**src/rtl/rom_loader.sv**
```systemverilog
// rom_loader: loads a length-prefixed little-endian byte stream into instruction memory, holding the core in reset until done
module rom_loader #(
  parameter logic [31:0] ADDR_BASE   = 32'h8000_0000,
  parameter int          DEPTH_WORDS = 4096
) (
  input  logic        clk,
  input  logic        reset,
  input  logic        start,
  input  logic        in_valid,
  input  logic [7:0]  in_data,
  output logic        in_ready,
  output logic        mem_we,
  output logic [31:0] mem_addr,
  output logic [31:0] mem_wdata,
  output logic        core_reset_n,
  output logic        busy,
  output logic        done,
  output logic        error
);
  localparam int IW = $clog2(DEPTH_WORDS + 1);
  localparam logic [IW-1:0] ONE = 1;
  typedef enum logic [2:0] {IDLE, LEN, DATA, DONE, ERROR} state_t;
  state_t state, state_nx;
  logic [1:0]    cnt;
  logic [IW-1:0] idx, len_q;
  logic [23:0]   sh;
  logic [31:0]   wn;
  logic          fire, last, restart;
  assign wn      = {in_data, sh};
  assign fire    = in_valid && in_ready;
  assign last    = cnt == 2'd3;
  assign restart = start && (state == IDLE || state == DONE || state == ERROR);
  always_ff @(posedge clk or posedge reset)
    if (reset) state <= IDLE;
    else state <= state_nx;
  always_comb begin
    state_nx = state;
    case (state)
      IDLE:    state_nx = start ? LEN : IDLE;
      LEN:     if (fire && last) state_nx = wn == 32'd0 ? DONE : wn > 32'(DEPTH_WORDS) ? ERROR : DATA;
      DATA:    if (fire && last && idx + ONE == len_q) state_nx = DONE;
      default: state_nx = start ? LEN : state;
    endcase
  end
  always_comb begin
    in_ready     = state == LEN || state == DATA;
    busy         = state == LEN || state == DATA;
    done         = state == DONE;
    error        = state == ERROR;
    core_reset_n = state == DONE;
  end
  // Bytes shift in from the top so the first byte ends up in bits [7:0]
  always_ff @(posedge clk or posedge reset)
    if (reset) begin
      cnt       <= '0;
      idx       <= '0;
      len_q     <= '0;
      sh        <= '0;
      mem_we    <= 1'b0;
      mem_addr  <= ADDR_BASE;
      mem_wdata <= '0;
    end else begin
      mem_we <= 1'b0;
      if (restart) begin
        cnt <= '0;
        idx <= '0;
      end else if (fire) begin
        cnt <= cnt + 2'd1;
        sh  <= wn[31:8];
        if (last && state == LEN) len_q <= wn[IW-1:0];
        if (last && state == DATA) begin
          mem_we    <= 1'b1;
          mem_wdata <= wn;
          mem_addr  <= ADDR_BASE + 32'({idx, 2'b00});
          idx       <= idx + ONE;
        end
      end
    end
endmodule
```
**config.mk**
```make
export PLATFORM = ihp-sg13g2
export DESIGN_NAME = rom_loader
export DESIGN_NICKNAME = d
export VERILOG_FILES = /design/src/rtl/rom_loader.sv
export SDC_FILE = /design/constraint.sdc
export NUM_CORES = 1
export LEC_CHECK = 0
export ABC_AREA = 1
export BUFFER_PORTS_ARGS = -buffer_cell sg13g2_buf_2
export CAP_MARGIN = 10
export CORE_MARGIN = 17
export CORE_UTILIZATION = 50
export DETAILED_ROUTE_END_ITERATION = 16
export PLACE_DENSITY = 0.72
export SYNTH_ARGS = -nofsm -noshare
export SYNTH_HDL_FRONTEND = slang
export SYNTH_SLANG_ARGS = --single-unit
```
**constraint.sdc**
```tcl
create_clock -name clk -period 2.54 [get_ports clk]
set_input_delay 0.381 -clock clk [delete_from_list [all_inputs] [get_ports clk]]
set_output_delay 0.381 -clock clk [all_outputs]
set_load 0.01 [all_outputs]
```
; Word level (Yosys, flattened, before mapping)
; Cells that the tools add are included.
[classes]
addsub = 3
n_lt_le_gt_ge = 1
eq_ne = 8
mux = 15
bitwise = 1
n_reduce_logical = 19
[op_table]
columns = operator, count
row1 = 13-bit two-way mux, 3
row2 = "32-bit by 15-bit adder with 32-bit output, first input constant", 1
row3 = "32-bit by 13-bit greater-than comparator with 1-bit output, second input constant", 1
row4 = 32-bit logical NOT, 1
row5 = 3-bit two-way mux, 5
row6 = "13-bit by 1-bit adder with 13-bit output, second input constant", 1
row7 = 13-bit equality test, 1
row8 = 3-bit case mux with 3 select lines, 1
row9 = 3-bit AND reduction, 3
row10 = "3-bit by 2-bit equality test with 1-bit output, second input constant", 2
row11 = 1-bit logical AND, 6
row12 = 1-bit two-way mux, 4
row13 = 2-bit two-way mux, 2
row14 = "2-bit != test, second input constant", 2
row15 = 2-bit AND reduction, 2
row16 = 2-bit nonzero test, 2
row17 = 4-bit nonzero test, 1
row18 = "3-bit by 1-bit equality test with 1-bit output, second input constant", 1
row19 = "3-bit equality test, second input constant", 1
row20 = 3-bit logical NOT, 1
row21 = 1-bit logical OR, 3
row22 = "2-bit by 1-bit adder with 2-bit output, second input constant", 1
row23 = "2-bit equality test, second input constant", 1
row24 = 1-bit inverter, 1
[totals]
ff_bits = 120
inputBits = 12
output_inout_bits = 70
wordCells = 55

; Logic depth before layout (Yosys ltp)
; Gate-level depths: netlist of run 1.
[logic_depth]
depth_word = 7
ltp_mapped = 19

; Worst setup path before layout of run 1
; Ideal clock, no wire load.
[synth_path]
kind = register -> register
start = register idx[0]
end = register state[2]
setup_time_ps = 119
t_arrival_ps = 1482
required_time_ps = 2421
setup_slack_ps = 939
path_stages_with_launch = 13
path_buffers = 0
synth_period_minus_slack_ps = 1601
cell_sequence = dfrbpq_1 nand3_1 nor3_2 nand4_1 nor3_2 nand3_1 nand2_1 xor2_1 nand3_1 nand2_2 nand2_2 nand2_1 nand2_1
[synth_via]
elab_chain_len = 5
[synth_rtl]
columns = item, line
row1 = start: declaration, 25  ; logic [IW-1:0] idx, len_q;
row2 = start signal: assignment, 75  ; idx <= idx + ONE;
row3 = 13-bit by 1-bit adder with 13-bit output, 41  ; DATA: if (fire && last && idx + ONE == len_q) state_nx = DONE;
row4 = 13-bit equality test, 41
row5 = 1-bit logical AND, 41
row6 = 2-bit != test (no line), n/a
row7 = 3-bit AND reduction (no line), n/a
row8 = end signal: assignment, 35  ; else state <= state_nx;
row9 = end: declaration, 23  ; state_t state, state_nx;
; Every way passes these cells.
; A chain may end at the register's enable or synchronous reset.

; Worst setup path after layout of run 1
[layout_path]
start = register state[0]
end = register mem_wdata[10]
[layout_via]
elab_chain_len = 6
word_cells_on_any_way = 13
[layout_rtl]
columns = item, line
row1 = 3-bit by 2-bit equality test with 1-bit output or 3-bit logical NOT (tied branches), 32  ; assign restart = start && (state == IDLE || state == DONE || state == ERROR);
row2 = 1-bit logical OR (2 in a row), 32
row3 = 1-bit logical AND, 32
row4 = 1-bit inverter (no line), n/a
row5 = 3-bit AND reduction (no line) (*), n/a
row6 = end signal: assignment, 73  ; mem_wdata <= wn;
row7 = end: declaration, 14  ; output logic [31:0] mem_wdata,
; Every way passes the cells marked *; elsewhere a longest branch is shown, timed or not.

==> results of run 1 <==
==> cell usage in the layout, fill, tap and decap left out, types with 2 or more instances in the layout <==
cell,synthesis,final
dfrbpq_1,101,101
nand2_1,92,92
inv_1,55,66
buf_2,0,62
nor2_1,59,59
a21oi_1,49,49
o21ai_1,42,42
buf_1,39,41
tielo,1,18
nand3_1,16,16
buf_8,0,16
nor4_1,7,7
mux2_1,7,7
nand4_1,6,6
xnor2_1,5,5
nor3_1,5,5
xor2_1,4,4
a21o_1,3,3
nor3_2,2,2
nand2b_1,2,2
nand2_2,2,2
buf_4,0,2
==> worst max-delay path by stage <==
| stage | start | endpoint |
|---|---|---|
| after global routing | state[2] | mem_wdata[10] |
| after floorplan | reset | cnt[0] |
| final | state[0] | mem_wdata[10] |
| after detailed placement | state[2] | mem_wdata[10] |
| after CTS | state[2] | mem_wdata[10] |
| after global placement | state[2] | mem_wdata[4] |
==> registers in the layout, summed over array words and instances (netlist names) <==
name	cells
mem_wdata	32
sh	24
idx	13
len_q	13
mem_addr	13
state	3
cnt	2
mem_we	1
==> per-layer routing <==
layer | vias to the layer above | global-route usage, % | share of wire (%)
Metal5 | - | 0 | 0
Metal1 | 1874 | - | -
Metal2 | 1481 | 19.53 | 57
Metal4 | 0 | 0.2263 | 2.4
Metal3 | 60 | 11.17 | 41
==> logic make-up (layout without fill, tap and decap cells) <==
logic type	after synthesis	in the layout	share of synthesized area, %
other cells	2	19	0.1771
flops	101	101	60.37
simple gates	193	193	18.53
xor+xnor	9	9	1.594
buf+inv	94	187	7.107
mux	7	7	1.550
compound gates	95	95	10.67
==> cells in the mapped netlist <==
| cell | number | area (sq um) |
|---|---|---|
| tielo | 1 | 7.258 |
| nand2_1 | 92 | 667.7 |
| nor2b_1 | 1 | 9.072 |
| nor2_1 | 59 | 428.2 |
| nand4_1 | 6 | 65.32 |
| a22oi_1 | 1 | 10.85 |
| a21oi_1 | 49 | 444.5 |
| inv_1 | 55 | 299.4 |
| nor4_1 | 7 | 76.20 |
| nor3_2 | 2 | 32.66 |
| nor3_1 | 5 | 45.36 |
| mux2_1 | 7 | 127.0 |
| xor2_1 | 4 | 58.06 |
| xnor2_1 | 5 | 72.58 |
| nand2_2 | 2 | 21.77 |
| buf_1 | 39 | 283.0 |
| nand3_1 | 16 | 145.2 |
| a21o_1 | 3 | 38.10 |
| nand2b_1 | 2 | 18.14 |
| and2_1 | 1 | 9.072 |
| tiehi | 1 | 7.258 |
| o21ai_1 | 42 | 381.0 |
| dfrbpq_1 | 101 | 4948 |
==> final cells by class <==
type / count / area [sq um] / area share, %
clock buffers: 17 / 391.9 / 4.186
clock inverters: 11 / 59.88 / 0.6395
inverters: 55 / 299.4 / 3.198
multi-input cells: 304 / 2651 / 28.31
flip-flops and latches: 101 / 4948 / 52.85
tie cells: 19 / 137.9 / 1.473
repair buffers: 104 / 874.5 / 9.341
==> power by group through the flow <==
stage                     logic (mW)  clock network (mW)  registers [mW]
after floorplan                0.331                   0            2.55
after global routing           0.532               0.954            2.57
after global placement         0.454                   0            2.57
final                          0.466               0.876            2.55
after CTS                      0.468               0.898            2.55
after detailed placement       0.466                   0            2.58
==> worst max-delay path, delay by kind of cell (launching register included) <==
kind / cells / cell delay, ps
compound gates: 1 / 60
buf+inv: 5 / 740
flops: 1 / 210
simple gates: 7 / 930
==> summary.md, run 1 <==
| Metric | Value |
|---|---|
| TritonCTS Buffers | 17 |
| Initial Util | between 50% and 60% |
| Max-fanout violation count | 1 |
| Sw Pwr | between 700 and 800 uW |
| Gr usage total | 7.485% |
| Post-route design area | 9362 sq um |
| CTS tree | done |
| Synth Register Bits | approximately 100 |
| Crit Path Max Fanout | 8 |
| Pleak | 454.8 nW |
| Tapcell count | 0 |
| CTS Hold Bufs | 0 |
| PwrDens | slightly above 400 nW/um^2 |
| Min-delay src | in_data[7] |
| First-pass GRT wire length | approximately 23,000 um |
| Gate power share | a little under an eighth |
| Path depth of the worst reg2reg path | 13 |
| Area growth, synth to finish | 14.24% |
| Routed length per instance | 22.85 um |
| DP Cell Count | between 500 and 600 |
| Crit-path most repeated cell | nand2_1 |
| Avg Synthesized Cell Area | 16.36 sq um |
| Max Cap Violations | 0 |
| Layout Nets | approximately 600 |
| # fillers | around 860 |
| Remaining antenna violation count | 0 |
| Clk buf depth | 2 |
| R2R setup slack | between 400 and 500 ps |
| Worst slew pin tran | around 320 ps |
| Total number of vias | 3,415 |
| Metal3 wire len | 5713 um |
| Critical-path cell list | inv_1 -> nand2_1 -> nand2_1 -> inv_1 -> nand2_1 -> nor2b_1 -> nand2_1 -> nor2_1 -> buf_1 -> buf_1 -> buf_1 -> nor2_1 -> a21oi_1 |
| Diodes inserted | 0 |
| Sequential share of the synthesized area | between 60% and 70% |
| DP Area | around 9000 sq um |
| Switch share | ~20% |
| Clock-pin slew on the worst setup and hold paths | about 40 ps |
| Die height | ~160 um |
| Final wirelength | 13,960 um |
| Worst path slowest cell | nor2_1 |
| Final setup viols | 0 |
| Share of cells above drive strength 1 | a little over an eighth |
| Via/cell ratio | between 5 and 6 |
| WL Metal2 | a little under 8000 um |
| Critical path startpoint category | register |
| Clock sinks | around 100 |
| I/O Buffers | slightly above 60 |
| Kind of critical path | reg2reg |
| Slew margin rel. | 87.20% |
| Final core utilization | 58.78% |
| Number of I/O pins | 82 |
| Post-CTS setup repair buffer count | 0 |
| Setup TNS Final | 0 ps |
| Metal4 wire length | 330 um |
| Critical Path RT | approximately 2800 ps |
| Core Area | ~16,000 sq um |
| Gates resized, CTS repair | 0 |
| Slew Limit Fails | 0 |
| Hold WS | 229.2 ps |
| Final std cells w/o fill | ~610 |
| Hold Fails Final Rpt | 0 |
| Netlist cell types | 23 |
| Setup crit end kind | register |
| # DRC | 0 |
| Pint | 3.098 mW |
| Final period util | about 81% |
| Post-synthesis cell count | 501 |
| Standard-cell rows | 33 |
| Reg2Reg Capture Point | mem_wdata[10] |
| Mapped cell area | 8196 sq um |
| Hpwl dp | 11,090 um |
| Die W | 162.0 um |
| First-pass DRT Iterations | 4 |
| Clock Latency Late Sink | roughly 340 ps |
| Final WS setup | ~500 ps |
| Overflow left after global routing | 0 |
| Status | complete, but fails checks |
| Power after layout | just under 4 mW |
| Yosys warns | 1 |
| 1st-iter DRT viols | about 170 |
| Worst path max stage delay | roughly 260 ps |
| DIE AREA | 26,250 sq um |
| Largest net degree at the start of global routing | 17 |
| Clk network pwr share | 22.5% |
| Hold Path Class | in2reg |
| Maximum clock rate | 488.7 MHz |
| Number of global-route vias before repair | approximately 3,600 |
| CTS HTree Levels | 4 |
| Root Driver | buf_4 |
| Hold EP | mem_wdata[31] |
| Layout Skew | approximately 6.5 ps |
| Reg-to-Reg Start | state[0] |
| Failing checks | max-fanout violations |
| Unrepaired setup endpoints after global routing | no |
| Worst vdd ir | approximately 5.1 mV |
| Dpl ws | ~500 ps |
| Sequential share of power | around two thirds |
| Final min period | about 2000 ps |
| Hold depth | 3 |
| Initial antenna violation count | 0 |
| GPL Wtd Cong | 0.5158 |
| WP data arrival | 2260 ps |
Note: power is estimated with default switching activity, not from simulation.
==> inputs of run 2 (changes only) <==
- clock period: 2.54 -> 1.9 ns (I/O delays scaled with it)
==> run 2 against run 1 <==
The flow still finishes with violations (max-fanout violations). Utilization grew 0.76 points. First-iteration DRC count grew 15%. Global-route usage grew 0.053 points. Highest routed layer unchanged.
==> summary.md, run 2 (same netlist as run 1, synthesis figures left out) <==
| Metric | Value |
|---|---|
| WP data arrival | between 1500 and 2000 ps |
| Pleak | roughly 450 nW |
| WL Metal2 | around 8000 um |
| Clock sinks | about 100 |
| Gates resized, CTS repair | 0 |
| Status | complete, but fails checks |
| Clock-pin slew on the worst setup and hold paths | ~40 ps |
| First-pass GRT wire length | about 23,000 um |
| CP Depth | 12 |
| Kind of critical path | reg2reg |
| Layout Nets | roughly 630 |
| Remaining antenna violation count | 0 |
| Failing checks | max-fanout violations |
| Area growth, synth to finish | 15.72% |
| Die W | approximately 160 um |
| Top Family by Delay on Critical Path | simple AND/OR/NAND/NOR gates |
| Routed length per instance | around 23 um |
| Gr usage total | under 10% |
| Die height | around 160 um |
| Post-CTS setup repair buffer count | 0 |
| Uppermost layer routed | Metal4 |
| Dpl ws | between 100 and 150 ps |
| Power after layout | a little over 5 mW |
| Hold WS | approximately 140 ps |
| Setup crit end kind | register |
| CTS HTree Levels | 4 |
| Maximum clock rate | 590.4 MHz |
| Metal4 wire length | around 400 um |
| Max-fanout violation count | 1 |
| Critical-path cell list | inv_1 -> nand2_1 -> inv_1 -> nand2_1 -> inv_1 -> nand2_1 -> nor2b_1 -> nand2_1 -> nor2_2 -> buf_4 -> buf_1 -> mux2_1 |
| Crit Path Max Fanout | 8 |
| Standard-cell rows | 33 |
| Critical Path Source | state[2] |
| Number of global-route vias before repair | roughly 3,600 |
| Core Area | about 16,000 sq um |
| Final min period | between 1500 and 2000 ps |
| I/O Buffers | between 60 and 70 |
| Path depth of the worst reg2reg path | 12 |
| Final setup viols | 0 |
| Final WS setup | approximately 210 ps |
| Slew margin rel. | 88.81% |
| Reg-to-Reg Start | state[2] |
| DIE AREA | approximately 26,000 sq um |
| Crit-path most repeated cell | nand2_1 |
| R2R setup slack | 210 ps |
| Max Cap Violations | 0 |
| Max FFs per register | 32 |
| Worst vdd ir | 7.848 mV |
| Initial antenna violation count | 0 |
| Buf+Inv Stages, Crit Path | 5 |
| Most frequent cells in the layout | 101 x dfrbpq_1, 92 x nand2_1, 65 x inv_1, 65 x buf_2, 58 x nor2_1 |
| First-pass DRT Iterations | 4 |
| Layout Skew | between 4 and 5 ps |
| CTS Hold Bufs | 0 |
| Metal3 wire len | between 5000 and 6000 um |
| Min-delay src | in_data[2] |
| Via/cell ratio | 5.701 |
| Clock Latency Late Sink | 340 ps |
| Number of I/O pins | 82 |
| Diodes inserted | 0 |
| Worst slew pin tran | around 280 ps |
| Final wirelength | roughly 14,000 um |
| Hpwl dp | around 11,000 um |
| # DRC | 0 |
| DP Cell Count | 595 |
| Tapcell count | 0 |
| Biggest register | mem_wdata |
| Critical path startpoint category | register |
| Final period util | 89.14% |
| Clk buf depth | 2 |
| Share of cells above drive strength 1 | between 10% and 20% |
| Largest net degree at the start of global routing | 17 |
| # fillers | around 860 |
| Crit path capture | mem_wdata[29] |
| PwrDens | between 500 and 600 nW/um^2 |
| Critical Path RT | roughly 2100 ps |
| Overflow left after global routing | 0 |
| Total number of vias | between 3,000 and 4,000 |
| Worst path max stage delay | about 200 ps |
| DP Area | roughly 9000 sq um |
| Most common cell after layout, fill and taps aside | dfrbpq_1 |
| Final std cells w/o fill | just over 600 |
| Final core utilization | about 60% |
| Post-route design area | approximately 9500 sq um |
| Root Driver | buf_4 |
| Reg2Reg Capture Point | mem_wdata[29] |
| CTS tree | done |
| Hold Path Class | in2reg |
| GPL Wtd Cong | between 0.5 and 0.6 |
| TritonCTS Buffers | 17 |
| Unrepaired setup endpoints after global routing | no |
| Top flop regs | mem_wdata: 32 flops, sh: 24 flops |
| Setup TNS Final | 0 ps |
| Slew Limit Fails | 0 |
| Hold Fails Final Rpt | 0 |
| Worst path slowest cell | dfrbpq_1 |
| 1st-iter DRT viols | 194 |
| Initial Util | between 50 and 60% |
==> run 2: cell types whose count changed in the layout (fill, tap and decap cells not counted) <==
cell / previous run / this run
nor2_1: 59 / 58
buf_4: 2 / 3
buf_1: 41 / 48
buf_8: 16 / 17
inv_2: 0 / 1
inv_1: 66 / 65
buf_2: 62 / 65
nor2_2: 0 / 1
==> run 2: layout make-up <==
type / count / area (sq um) / area share [%]
clock buffers: 17 / 391.9 / 4.132
tie cells: 19 / 137.9 / 1.454
multi-input cells: 304 / 2654 / 27.99
inverters: 55 / 301.2 / 3.176
flip-flops and latches: 101 / 4948 / 52.17
repair buffers: 116 / 990.7 / 10.45
clock inverters: 11 / 59.88 / 0.6313
==> run 2: power breakdown <==
group          internal [mW]  switching [mW]
clock network          0.653           0.515
logic                  0.205           0.409
registers               3.28           0.127
total                   4.14            1.05
==> run 2: layer usage <==
metal | GRT usage (%) | up-vias
Metal5 | 0 | -
Metal1 | - | 1897
Metal4 | 0 | 0
Metal3 | 11.32 | 67
Metal2 | 19.81 | 1588
==> run 2: worst min-delay path by stage <==
stage,depth (start not counted),to,slack [ps]
2_1_floorplan,2,cnt[0],260
3_3_place_gp,2,cnt[0],280
3_5_place_dp,2,cnt[0],280
4_1_cts,3,sh[18],120
5_1_grt,3,cnt[0],120
6_report,3,sh[18],140
==> run 2: worst min-delay path: stages <==
cell     delay [ps]
buf_2            70
nor2_1           60
a21oi_1          30
==> inputs of run 3 (changes only) <==
==> constraint.sdc (replaced) <==
create_clock -name clk -period 1.9 [get_ports clk]
set_input_delay 0.38 -clock clk [delete_from_list [all_inputs] [get_ports clk]]
set_output_delay 0.38 -clock clk [all_outputs]
set_load 0.01 [all_outputs]
==> run 3 against run 2 <==
The flow still finishes with violations (max-fanout violations). Power rose by 0.20%. Clock skew increased by 6.9 ps. Cell count up 0.16%. Via count hardly changed. Worst setup slack worse by 25 ps. Critical path depth up 2. Non-clock buffer count rose by 1. Flip-flop and latch count did not move. Combinational power up 2%. Critical path type unchanged.
==> summary.md, run 3 (same netlist as run 1, synthesis figures left out) <==
| Metric | Value |
|---|---|
| Status | complete, but fails checks |
| Failing checks | max-fanout violations |
| Total number of vias | between 3,000 and 4,000 |
| Unrepaired setup endpoints after global routing | no |
| Clk buf depth | 2 |
| CTS HTree Levels | 4 |
| Die W | between 150 and 200 um |
| 1st-iter DRT viols | 201 |
| Clock-pin slew on the worst setup and hold paths | about 40 ps |
| Hold Fails Final Rpt | 0 |
| Worst slew pin tran | about 230 ps |
| Path depth of the worst reg2reg path | 14 |
| CTS tree | done |
| TritonCTS Buffers | 17 |
| Gr usage total | approximately 7.6% |
| Setup crit end kind | register |
| PwrDens | 549.6 nW/um^2 |
| Most frequent cells in the layout | 101 x dfrbpq_1, 92 x nand2_1, 65 x inv_1, 65 x buf_2, 58 x nor2_1 |
| Area growth, synth to finish | 15.52% |
| I/O Buffers | between 60 and 70 |
| Layout Nets | ~630 |
| WP data arrival | 1930 ps |
| Biggest register | mem_wdata |
| Via/cell ratio | between 5 and 6 |
| Reg2Reg Capture Point | state[0] |
| Reg-to-Reg Start | idx[1] |
| Top flop regs | mem_wdata: 32 flops, sh: 24 flops |
| Clock sinks | just over 100 |
| Critical Path Source | idx[1] |
| First-pass DRT Iterations | 4 |
| Layout Skew | between 10 and 15 ps |
| Kind of critical path | reg2reg |
| Register area | just under 5000 sq um |
| DP Area | 8994 sq um |
| Final period util | about nine tenths |
| Overflow left after global routing | 0 |
| Hpwl dp | approximately 11,000 um |
| Most common cell after layout, fill and taps aside | dfrbpq_1 |
| Critical path startpoint category | register |
| First-pass GRT wire length | approximately 23,000 um |
| Worst path slowest cell | dfrbpq_1 |
| Diodes inserted | 0 |
| Max Cap Violations | 0 |
| Max FFs per register | 32 |
| Number of global-route vias before repair | roughly 3,700 |
| Pleak | between 400 and 500 nW |
| Root Driver | buf_4 |
| Hold Path Class | in2reg |
| R2R setup slack | between 150 and 200 ps |
| Slew margin rel. | approximately nine tenths |
| Tapcell count | 0 |
| Max-fanout violation count | 1 |
| Critical Path RT | approximately 2100 ps |
| Crit Path Max Fanout | 5 |
| Worst path max stage delay | 230 ps |
| Crit path capture | state[0] |
| # fillers | roughly 860 |
| Initial Util | between 50% and 60% |
| Crit-path most repeated cell | nand3_1 |
| Setup TNS Final | 0 ps |
| Final min period | roughly 1700 ps |
| # DRC | 0 |
| Final setup viols | 0 |
| Critical-path cell list | nand3_1 -> nor3_2 -> nand4_1 -> buf_2 -> nor3_2 -> nand3_1 -> buf_1 -> nand2_1 -> nand3_1 -> nand2_1 -> nand3_1 -> nand2_2 -> nand3_1 -> nand2_1 |
| Remaining antenna violation count | 0 |
| Share of cells above drive strength 1 | between 10% and 20% |
| Initial antenna violation count | 0 |
| Slew Limit Fails | 0 |
| Standard-cell rows | 33 |
| Hold WS | 235.6 ps |
| Power after layout | 5.204 mW |
| Worst vdd ir | approximately 5.3 mV |
| Multi-input gate area | 2654 sq um |
| Number of I/O pins | 82 |
| GPL Wtd Cong | approximately 0.51 |
| Final wirelength | between 10,000 and 15,000 um |
| Post-route design area | between 9000 and 10,000 sq um |
| Maximum clock rate | between 500 and 600 MHz |
| Die height | 162.0 um |
| Clock Latency Late Sink | 340 ps |
| Largest net degree at the start of global routing | 17 |
| DIE AREA | 26,250 sq um |
| Routed length per instance | 22.82 um |
| Core Area | approximately 16,000 sq um |
## run 3: critical path, delay by kind of cell (launching register included)
family	cells	cell delay, ps
and+or+nand+nor	12	1140
DFF	1	230
buffers and inverters	2	230
## run 3: report_power, final
part | switching, mW | internal, mW
Sequential | 0.128 | 3.28
Clock | 0.512 | 0.653
Combinational | 0.421 | 0.204
## run 3: metrics by stage
step                setup slack [ps]  std cells  util, %
CTS                            159.3        622    59.31
finish                         181.4        624    59.44
global placement               227.7        594    56.47
detailed placement             164.4        594    56.47
floorplan                      299.1        518        -
global route                  0.7321        624    59.44
## run 3: layout make-up
cell class	instances	share of cell area, %
Multi-Input combinational cell	304	28.04
Inverter	55	3.181
Clock inverter	11	0.6324
Timing Repair Buffer	117	10.29
Tie cell	19	1.456
Clock buffer	17	4.140
Sequential cell	101	52.26
## run 3: worst min path at each step
stage / from / end / slack (ps) / depth (start not counted)
6_report: in_data[7] / mem_wdata[31] / 240 / 3
5_1_grt: in_data[6] / sh[22] / 220 / 3
4_1_cts: in_data[4] / sh[20] / 220 / 3
3_5_place_dp: sh[12] / sh[12] / 280 / 2
3_3_place_gp: cnt[0] / cnt[0] / 280 / 2
2_1_floorplan: cnt[0] / cnt[0] / 260 / 2
## run 3: repair_timing
item / in CTS / in global routing
endpoints found under the hold margin: 0 / 0
setup endpoints to repair: 0 / 19
setup buffers: 0 / 2
resized for setup: 0 / 3
hold buffers: 0 / 0
## run 3: routing by layer
layer	up-vias	track usage (%)	share of wire, %	wire length, um
Metal5	-	0	0.12	17
Metal4	2	0.06964	3.8	538
Metal3	73	11.68	41	5840
Metal2	1574	19.57	55	7845
Metal1	1904	-	-	-
